## config.mk

```make
export PLATFORM = ihp-sg13g2
export DESIGN_NAME = btb_predictor_flat
export DESIGN_NICKNAME = d
export VERILOG_FILES = /design/src/rtl/btb_predictor_pkg.sv /design/src/rtl/btb_predictor_if.sv /design/src/rtl/btb_predictor_bht_table.sv /design/src/rtl/btb_predictor.sv /design/src/flat_wrapper.sv
export SDC_FILE = /design/constraint.sdc
export NUM_CORES = 1
export LEC_CHECK = 0
export ABC_AREA = 1
export BUFFER_PORTS_ARGS = -buffer_cell sg13g2_buf_4
export CAP_MARGIN = 10
export CORE_UTILIZATION = 35
export CTS_CLUSTER_SIZE = 8
export DETAILED_ROUTE_END_ITERATION = 10
export MAX_ROUTING_LAYER = Metal4
export SLEW_MARGIN = 10
export SYNTH_ARGS = -nofsm -noshare
export SYNTH_HDL_FRONTEND = slang
export SYNTH_HIERARCHICAL = 1
export SYNTH_SLANG_ARGS = --single-unit
```

## constraint.sdc

```tcl
create_clock -name clk -period 2.8 [get_ports clk]
set_clock_uncertainty 0.1 [all_clocks]
set_input_delay 0.42 -clock clk [delete_from_list [all_inputs] [get_ports clk]]
set_output_delay 0.42 -clock clk [all_outputs]
set_load 0.01 [all_outputs]
```

## src/rtl/btb_predictor_pkg.sv

```systemverilog
// rtl/btb_predictor_pkg.sv - shared defaults, update record and counter helper for btb_predictor
// Purpose: default geometry of the fetch-stage predictor, the BtbUpdate record
//          carried from execute, and the 2-bit saturating counter step.
// Ports:   none (package).
package btb_predictor_pkg;

   localparam int fetchWidth = 4;
   localparam int opaqueBits = 10;
   localparam int btbEntries = 16;
   localparam int bhtEntries = 64;
   localparam int histBits   = 6;

   typedef logic [1:0] ctr_t;

   localparam ctr_t CTR_WEAK_NT = 2'b01;

   // Resolution record at the default widths; modules keep flat ports so
   // their parameters can differ from these defaults.
   typedef struct packed {
      logic [31:0]           pc;
      logic [31:0]           target;
      logic                  taken;
      logic                  is_jump;
      logic                  hit;
      logic [opaqueBits-1:0] entry;
      logic [histBits-1:0]   hist;
   } BtbUpdate;

   function automatic ctr_t ctr_next(input ctr_t ctr, input logic taken);
      if (taken) begin
         return (ctr == 2'b11) ? ctr : ctr + 2'b01;
      end
      return (ctr == 2'b00) ? ctr : ctr - 2'b01;
   endfunction

endpackage

```

## src/rtl/btb_predictor_if.sv

```systemverilog
// rtl/btb_predictor_if.sv - lookup, response and training bus of btb_predictor
// Purpose: groups the fetch lookup request/response and the execute-stage
//          resolution port into one bundle.
// Ports:   req_valid/req_addr          lookup request
//          resp_*                      prediction, valid one cycle after req_valid
//          upd_*                       resolved control-flow instruction
//          invalidate                  clear every BTB entry
// Modports: master = fetch/execute side, slave = predictor.
interface btb_predictor_if #(
   parameter int FETCH_WIDTH = 4,
   parameter int OPAQUE_BITS = 10,
   parameter int HIST_BITS   = 6
);
   localparam int SLOT_BITS = $clog2(FETCH_WIDTH);

   logic                   req_valid;
   logic [31:0]            req_addr;

   logic                   resp_valid;
   logic                   resp_taken;
   logic [FETCH_WIDTH-1:0] resp_mask;
   logic [SLOT_BITS-1:0]   resp_bridx;
   logic [31:0]            resp_target;
   logic [OPAQUE_BITS-1:0] resp_entry;
   logic [HIST_BITS-1:0]   resp_hist;
   logic [1:0]             resp_ctr;

   logic                   upd_valid;
   logic [31:0]            upd_pc;
   logic [31:0]            upd_target;
   logic                   upd_taken;
   logic                   upd_is_jump;
   logic                   upd_hit;
   logic [OPAQUE_BITS-1:0] upd_entry;
   logic [HIST_BITS-1:0]   upd_hist;

   logic                   invalidate;

   modport master (
      output req_valid, req_addr,
      output upd_valid, upd_pc, upd_target, upd_taken, upd_is_jump,
      output upd_hit, upd_entry, upd_hist, invalidate,
      input  resp_valid, resp_taken, resp_mask, resp_bridx,
      input  resp_target, resp_entry, resp_hist, resp_ctr
   );

   modport slave (
      input  req_valid, req_addr,
      input  upd_valid, upd_pc, upd_target, upd_taken, upd_is_jump,
      input  upd_hit, upd_entry, upd_hist, invalidate,
      output resp_valid, resp_taken, resp_mask, resp_bridx,
      output resp_target, resp_entry, resp_hist, resp_ctr
   );

endinterface

```

## src/rtl/btb_predictor_bht_table.sv

```systemverilog
// rtl/btb_predictor_bht_table.sv - gshare counter array and global history
// Purpose: combinational counter read for the lookup address hashed with the
//          current history; saturating counter and history update on every
//          resolved conditional branch. Only instantiated when BTB_BHT_EN is set.
// Ports:   clk, reset                  clock, synchronous active-high reset
//          lkp_addr -> lkp_ctr/lkp_hist counter and history used by a lookup
//          upd_valid/upd_pc/upd_hist/upd_taken/upd_is_jump  training input
module btb_predictor_bht_table
   import btb_predictor_pkg::*;
#(
   parameter int BHT_ENTRIES = bhtEntries,
   parameter int HIST_BITS   = histBits
) (
   input  logic                 clk,
   input  logic                 reset,
   input  logic [31:0]          lkp_addr,
   output ctr_t                 lkp_ctr,
   output logic [HIST_BITS-1:0] lkp_hist,
   input  logic                 upd_valid,
   input  logic [31:0]          upd_pc,
   input  logic [HIST_BITS-1:0] upd_hist,
   input  logic                 upd_taken,
   input  logic                 upd_is_jump
);
   localparam int IDX_BITS = $clog2(BHT_ENTRIES);

   ctr_t                 ctr_q [BHT_ENTRIES];
   logic [HIST_BITS-1:0] hist_q;
   logic [IDX_BITS-1:0]  lkp_idx;
   logic [IDX_BITS-1:0]  upd_idx;

   // gshare: word-aligned PC bits folded with zero-extended history.
   assign lkp_idx  = lkp_addr[IDX_BITS+1:2] ^ IDX_BITS'(hist_q);
   assign upd_idx  = upd_pc[IDX_BITS+1:2] ^ IDX_BITS'(upd_hist);
   assign lkp_ctr  = ctr_q[lkp_idx];
   assign lkp_hist = hist_q;

   logic unused_bits;
   assign unused_bits = ^{lkp_addr, upd_pc};

   // Unconditional jumps carry no direction information and leave both the
   // counters and the history alone.
   always_ff @(posedge clk) begin
      if (reset) begin
         for (int i = 0; i < BHT_ENTRIES; i++) begin
            ctr_q[i] <= CTR_WEAK_NT;
         end
         hist_q <= '0;
      end else if (upd_valid && !upd_is_jump) begin
         ctr_q[upd_idx] <= ctr_next(ctr_q[upd_idx], upd_taken);
         hist_q         <= {hist_q[HIST_BITS-2:0], upd_taken};
      end
   end

endmodule

```

## src/rtl/btb_predictor.sv

```systemverilog
// rtl/btb_predictor.sv - fetch-stage branch target buffer with optional gshare direction
// Purpose: fully associative BTB looked up per fetch block, answered one cycle
//          later from table state as of the request cycle; trained from execute,
//          FIFO replacement, flushed by invalidate.
// Macro:   BTB_BHT_EN - when defined, conditional direction comes from the gshare
//          counters; when undefined every hit predicts taken, resp_hist=0,
//          resp_ctr=2'b11.
// Ports:   clk, reset                  clock, synchronous active-high reset
//          bus (btb_predictor_if.slave) lookup request/response, training, invalidate
module btb_predictor
   import btb_predictor_pkg::*;
#(
   parameter int FETCH_WIDTH = fetchWidth,
   parameter int ENTRIES     = btbEntries,
   parameter int BHT_ENTRIES = bhtEntries,
   parameter int HIST_BITS   = histBits,
   parameter int OPAQUE_BITS = opaqueBits
) (
   input logic            clk,
   input logic            reset,
   btb_predictor_if.slave bus
);
   localparam int SLOT_BITS = $clog2(FETCH_WIDTH);
   localparam int BOFF      = SLOT_BITS + 2;
   localparam int TAG_BITS  = 32 - BOFF;
   localparam int IDX_BITS  = $clog2(ENTRIES);

   logic [ENTRIES-1:0]   valid_q;
   logic [ENTRIES-1:0]   jump_q;
   logic [TAG_BITS-1:0]  tag_q    [ENTRIES];
   logic [SLOT_BITS-1:0] bridx_q  [ENTRIES];
   logic [31:0]          target_q [ENTRIES];
   logic [IDX_BITS-1:0]  ptr_q;

   logic [TAG_BITS-1:0]    req_tag;
   logic [SLOT_BITS-1:0]   req_slot;
   logic [TAG_BITS-1:0]    upd_tag;
   logic [SLOT_BITS-1:0]   upd_slot;
   logic [IDX_BITS-1:0]    upd_idx;

   logic                   lk_hit;
   logic [IDX_BITS-1:0]    lk_idx;
   logic                   lk_taken;
   logic [SLOT_BITS-1:0]   lk_last;
   logic [FETCH_WIDTH-1:0] lk_mask;
   logic [SLOT_BITS-1:0]   lk_bridx;
   logic [31:0]            lk_target;
   ctr_t                   lk_ctr;
   logic [HIST_BITS-1:0]   lk_hist;

   assign req_tag  = bus.req_addr[31:BOFF];
   assign req_slot = bus.req_addr[BOFF-1:2];
   assign upd_tag  = bus.upd_pc[31:BOFF];
   assign upd_slot = bus.upd_pc[BOFF-1:2];
   assign upd_idx  = bus.upd_entry[IDX_BITS-1:0];

`ifdef BTB_BHT_EN
   btb_predictor_bht_table #(
      .BHT_ENTRIES (BHT_ENTRIES),
      .HIST_BITS   (HIST_BITS)
   ) u_bht (
      .clk         (clk),
      .reset       (reset),
      .lkp_addr    (bus.req_addr),
      .lkp_ctr     (lk_ctr),
      .lkp_hist    (lk_hist),
      .upd_valid   (bus.upd_valid),
      .upd_pc      (bus.upd_pc),
      .upd_hist    (bus.upd_hist),
      .upd_taken   (bus.upd_taken),
      .upd_is_jump (bus.upd_is_jump)
   );

   logic unused_bits;
   assign unused_bits = ^{bus.req_addr[1:0], bus.upd_pc[1:0], bus.upd_entry};
`else
   // A strongly-taken counter makes every hit predict taken.
   assign lk_ctr  = 2'b11;
   assign lk_hist = '0;

   logic unused_bits;
   assign unused_bits = ^{bus.req_addr[1:0], bus.upd_pc[1:0], bus.upd_entry, bus.upd_hist};
`endif

   // Scanning downward lets the lowest matching index win should two entries
   // ever match. An entry only matches if its branch lies at or after the
   // slot the fetch block is entered at.
   always_comb begin
      lk_hit = 1'b0;
      lk_idx = '0;
      for (int i = ENTRIES - 1; i >= 0; i--) begin
         if (valid_q[i] && (tag_q[i] == req_tag) && (bridx_q[i] >= req_slot)) begin
            lk_hit = 1'b1;
            lk_idx = IDX_BITS'(i);
         end
      end
      lk_taken  = lk_hit && (jump_q[lk_idx] || lk_ctr[1]);
      lk_last   = lk_taken ? bridx_q[lk_idx] : SLOT_BITS'(FETCH_WIDTH - 1);
      lk_mask   = '0;
      for (int k = 0; k < FETCH_WIDTH; k++) begin
         lk_mask[k] = (SLOT_BITS'(k) >= req_slot) && (SLOT_BITS'(k) <= lk_last);
      end
      lk_bridx  = lk_hit ? bridx_q[lk_idx] : SLOT_BITS'(FETCH_WIDTH - 1);
      lk_target = lk_hit ? target_q[lk_idx] : '0;
   end

   // Response fields only move on a request so fetch can keep using them.
   always_ff @(posedge clk) begin
      if (reset) begin
         bus.resp_valid  <= 1'b0;
         bus.resp_taken  <= 1'b0;
         bus.resp_mask   <= '0;
         bus.resp_bridx  <= '0;
         bus.resp_target <= '0;
         bus.resp_entry  <= '0;
         bus.resp_hist   <= '0;
         bus.resp_ctr    <= '0;
      end else begin
         bus.resp_valid <= bus.req_valid;
         if (bus.req_valid) begin
            bus.resp_taken  <= lk_taken;
            bus.resp_mask   <= lk_mask;
            bus.resp_bridx  <= lk_bridx;
            bus.resp_target <= lk_target;
            bus.resp_entry  <= lk_hit ? OPAQUE_BITS'(lk_idx) : '0;
            bus.resp_hist   <= lk_hist;
            bus.resp_ctr    <= lk_ctr;
         end
      end
   end

   // Taken branches either refresh the entry they hit or allocate at the
   // FIFO pointer. The invalidate clear comes last so it overrides any valid
   // bit set in the same cycle.
   always_ff @(posedge clk) begin
      if (reset) begin
         valid_q <= '0;
         ptr_q   <= '0;
      end else begin
         if (bus.upd_valid && bus.upd_taken) begin
            if (bus.upd_hit) begin
               target_q[upd_idx] <= bus.upd_target;
               bridx_q[upd_idx]  <= upd_slot;
               jump_q[upd_idx]   <= bus.upd_is_jump;
            end else begin
               tag_q[ptr_q]    <= upd_tag;
               target_q[ptr_q] <= bus.upd_target;
               bridx_q[ptr_q]  <= upd_slot;
               jump_q[ptr_q]   <= bus.upd_is_jump;
               valid_q[ptr_q]  <= 1'b1;
               ptr_q           <= ptr_q + 1'b1;
            end
         end
         if (bus.invalidate) begin
            valid_q <= '0;
         end
      end
   end

endmodule
```

## src/flat_wrapper.sv

```systemverilog
// flat-port wrapper written by rule: the top's interface ports become plain ports
module btb_predictor_flat import btb_predictor_pkg::*;
#(
   parameter int FETCH_WIDTH = fetchWidth,
   parameter int ENTRIES     = btbEntries,
   parameter int BHT_ENTRIES = bhtEntries,
   parameter int HIST_BITS   = histBits,
   parameter int OPAQUE_BITS = opaqueBits
)
  (clk, reset, bus_req_valid, bus_req_addr, bus_upd_valid, bus_upd_pc, bus_upd_target, bus_upd_taken, bus_upd_is_jump, bus_upd_hit, bus_upd_entry, bus_upd_hist, bus_invalidate, bus_resp_valid, bus_resp_taken, bus_resp_mask, bus_resp_bridx, bus_resp_target, bus_resp_entry, bus_resp_hist, bus_resp_ctr);
  btb_predictor_if #(.FETCH_WIDTH(FETCH_WIDTH), .OPAQUE_BITS(OPAQUE_BITS), .HIST_BITS(HIST_BITS)) bus_i ();
  input logic clk;
  input logic reset;
  input wire logic [$bits(bus_i.req_valid)-1:0] bus_req_valid;
  input wire logic [$bits(bus_i.req_addr)-1:0] bus_req_addr;
  input wire logic [$bits(bus_i.upd_valid)-1:0] bus_upd_valid;
  input wire logic [$bits(bus_i.upd_pc)-1:0] bus_upd_pc;
  input wire logic [$bits(bus_i.upd_target)-1:0] bus_upd_target;
  input wire logic [$bits(bus_i.upd_taken)-1:0] bus_upd_taken;
  input wire logic [$bits(bus_i.upd_is_jump)-1:0] bus_upd_is_jump;
  input wire logic [$bits(bus_i.upd_hit)-1:0] bus_upd_hit;
  input wire logic [$bits(bus_i.upd_entry)-1:0] bus_upd_entry;
  input wire logic [$bits(bus_i.upd_hist)-1:0] bus_upd_hist;
  input wire logic [$bits(bus_i.invalidate)-1:0] bus_invalidate;
  output wire logic [$bits(bus_i.resp_valid)-1:0] bus_resp_valid;
  output wire logic [$bits(bus_i.resp_taken)-1:0] bus_resp_taken;
  output wire logic [$bits(bus_i.resp_mask)-1:0] bus_resp_mask;
  output wire logic [$bits(bus_i.resp_bridx)-1:0] bus_resp_bridx;
  output wire logic [$bits(bus_i.resp_target)-1:0] bus_resp_target;
  output wire logic [$bits(bus_i.resp_entry)-1:0] bus_resp_entry;
  output wire logic [$bits(bus_i.resp_hist)-1:0] bus_resp_hist;
  output wire logic [$bits(bus_i.resp_ctr)-1:0] bus_resp_ctr;
  assign bus_i.req_valid = bus_req_valid;
  assign bus_i.req_addr = bus_req_addr;
  assign bus_i.upd_valid = bus_upd_valid;
  assign bus_i.upd_pc = bus_upd_pc;
  assign bus_i.upd_target = bus_upd_target;
  assign bus_i.upd_taken = bus_upd_taken;
  assign bus_i.upd_is_jump = bus_upd_is_jump;
  assign bus_i.upd_hit = bus_upd_hit;
  assign bus_i.upd_entry = bus_upd_entry;
  assign bus_i.upd_hist = bus_upd_hist;
  assign bus_i.invalidate = bus_invalidate;
  assign bus_resp_valid = bus_i.resp_valid;
  assign bus_resp_taken = bus_i.resp_taken;
  assign bus_resp_mask = bus_i.resp_mask;
  assign bus_resp_bridx = bus_i.resp_bridx;
  assign bus_resp_target = bus_i.resp_target;
  assign bus_resp_entry = bus_i.resp_entry;
  assign bus_resp_hist = bus_i.resp_hist;
  assign bus_resp_ctr = bus_i.resp_ctr;
  btb_predictor #(.FETCH_WIDTH(FETCH_WIDTH), .ENTRIES(ENTRIES), .BHT_ENTRIES(BHT_ENTRIES), .HIST_BITS(HIST_BITS), .OPAQUE_BITS(OPAQUE_BITS)) u_core (.clk(clk), .reset(reset), .bus(bus_i));
endmodule
```

==> impl_metrics.json <==
{
  "nets": 9404,
  "place_congestion": 0.735,
  "grt_pass1_vias": 54700,
  "tns_ps": -1390,
  "firstDrtPassIters": 5,
  "vias": 57500,
  "clock_path_buffers": 4,
  "clk_latency_ps": 440,
  "slew_headroom": 0.716,
  "viasPerCell": 6.19,
  "synth-seq-cells": 1057,
  "leakagePower_nw": 11600,
  "netlist_top_cells_count": "nand2_1, o21ai_1, dfrbpq_1",
  "dpl.hpwl_mm": 250,
  "setup_viol": 31,
  "io_pins": 178,
  "nFillCells": 18600,
  "metal2Wirelength_mm": 150,
  "drv_fanout": 2,
  "worst-path-max-fanout": 8,
  "synth_cells": 6973,
  "synth_top_area_share": 0.479,
  "r2r_cells": 24,
  "final.period_utilization": 1.04,
  "root_buffer": "buf_16",
  "ys_types": 44,
  "synthFlopType": "dfrbpq_1",
  "htree_levels": 5,
  "holdWs_ps": 127,
  "grt_overflow_total": 0,
  "total_power_w": 0.0411,
  "hold_depth": 3,
  "area_growth_pct": 23.3,
  "placementRows": 146,
  "synth_top_cell_by_area": "dfrbpq_1",
  "wl_metal3_mm": 142,
  "drt-total-wl_mm": 317,
  "syn-cell-area_mm2": 0.108,
  "synth_area_leaders": "dfrbpq_1, nand2_1, o21ai_1, buf_16, nor2_1",
  "syn_avg_cell_area_um2": 15.5,
  "peakVddDrop_mv": 21.3,
  "worstHoldPathType": "input pin to flip-flop",
  "drtIter0Drc": 4513,
  "critPathMaxStageDelay_ps": 280,
  "tightestPinTransition_ps": 713,
  "crit_required_ps": 3000,
  "period_minus_slack_ps": 2920,
  "path_depth": 27,
  "ant_nets": 0,
  "die_area_mm2": 0.349,
  "wl_per_cell_um": 34.1,
  "grt_usage": 0.155,
  "yosys_warnings": 4,
  "grt_pass1_wl_mm": 447,
  "grt_start_max_net_pins": 17,
  "crit_top_cell": "nand3_1",
  "start_util": 0.353,
  "slew_violations": 0,
  "drc_errors": 0,
  "drv_cap": 0,
  "yosysMostFrequentCell": "nand2_1",
  "slowest_stage": "nand4_1",
  "drive_above_1_share": 0.118,
  "io_buffers": 148,
  "setup_slack_ps": -118,
  "core_area_mm2": 0.306,
  "antenna_found_initial": 1,
  "die_width_um": 591,
  "failed_checks": "max-fanout violations, negative setup slack",
  "die_h_um": 591,
  "critPathKind": "input pin to flip-flop",
  "clock.fmax_mhz": 343,
  "status": "complete, but fails checks",
  "crit_family": "simple AND/OR/NAND/NOR gates",
  "nWellTaps": 0,
  "critPathLaunchType": "input pin",
  "cts_tree": "done",
  "powerDensity_mw_per_mm2": 308,
  "cp.buffers_inverters": 12,
  "endpoint_kind": "flip-flop",
  "yosysSeqAreaShare": 0.479,
  "wl_metal4_mm": 25.6,
  "numCtsBuffers": 182,
  "grt_setup_unrepaired": "yes",
  "cts.clk_slew.worst_paths_ps": 30,
  "cp.arrival_ps": 3120,
  "numClockSinks": 1057,
  "finalHoldViolCount": 0
}
[layout by cell type, fill, tap and decap left out, types with 84 or more instances in the layout]
master	instances
nand2_1	1651
o21ai_1	1217
tiehi	1057
buf_1	1051
dfrbpq_1	1036
nor2_1	390
inv_1	332
a21oi_1	272
buf_4	260
nand3_1	242
buf_16	226
nor2b_1	185
buf_2	179
buf_8	164
nand4_1	128
a22oi_1	98
nand2_2	91
nand2b_1	84
[tightest hold or removal path, stage by stage]
cell and delay [ps]:
buf_4 60, inv_1 70, o21ai_1 70
[layer usage]
layer	part of all wire	vias up	track usage
Metal1	-	27500	-
Metal2	0.47	27100	0.267
Metal3	0.45	2982	0.184
Metal4	0.081	0	0.00809
Metal5	0	-	-
[final cells by class]
type	instances	area, um2	share of cell area
Inverter	376	2650	0.0199
Tie cell	1069	7760	0.0582
Clock buffer	188	8530	0.0640
Antenna cell	3	16.3	0.000123
Timing Repair Buffer	1698	18700	0.140
Multi-Input combinational cell	4900	43700	0.328
Sequential cell	1057	51800	0.389
Clock inverter	1	5.44	0.0000409
[logic make-up (layout without fill, tap and decap cells)]
group	after synthesis	in the layout	share of synthesized area
AOI/OAI and AO/OA	1637	1637	0.141
other	2	1072	0.000134
xor gates and xnor gates	138	138	0.0185
and+or+nand+nor	3068	3068	0.233
DFF	1057	1057	0.479
muxes	57	57	0.00957
buffers and inverters	1014	2263	0.119
[timing repair]
action / in CTS / in global routing
setup buffers: 4 / 16
pin swaps: 12 / 51
hold buffers: 5 / 1
cloned: 0 / 0
hold endpoints to repair: 6 / 1
gates resized for setup: 13 / 118
setup endpoints to repair: 36 / 37
[per-stage QoR]
step | instances | util | setup slack, ps | instance area, um2
after CTS | 9275 | 0.432 | 0.624 | 133000
after detailed placement | 9078 | 0.404 | -617 | 124000
after global placement | 9072 | 0.404 | -586 | 124000
final | 9292 | 0.435 | -118 | 133000
after floorplan | 8040 | - | 216 | 116000
after global routing | 9289 | 0.435 | -165 | 133000
[sequential cells by signal (all words and copies together) (netlist names)]
name                    count
u_core/bridx_q             32
u_core/bus.resp_bridx       2
u_core/bus.resp_ctr         1
u_core/bus.resp_entry       4
u_core/bus.resp_mask        4
u_core/bus.resp_taken       1
u_core/bus.resp_target     32
u_core/bus.resp_valid       1
u_core/ptr_q                4
u_core/tag_q              448
u_core/target_q           512
u_core/valid_q             16
[worst paths after layout]
check | start | end | slack (ps)
worst max-delay path | bus_req_addr[23] | u_core/bus.resp_target[4] | -120
worst min-delay path | bus_upd_target[23] | u_core/target_q[4][23] | 130
worst max register to register | u_core/bridx_q[4][1] | u_core/bus.resp_target[4] | -10
worst min register to register | u_core/target_q[6][29] | u_core/target_q[6][29] | 190
[where the power goes]
group	internal (W)	switching (W)
combinational	0.00137	0.00205
sequential	0.0223	0.000569
clock	0.00977	0.00497
No activity file was read; power rests on OpenSTA's default activity.
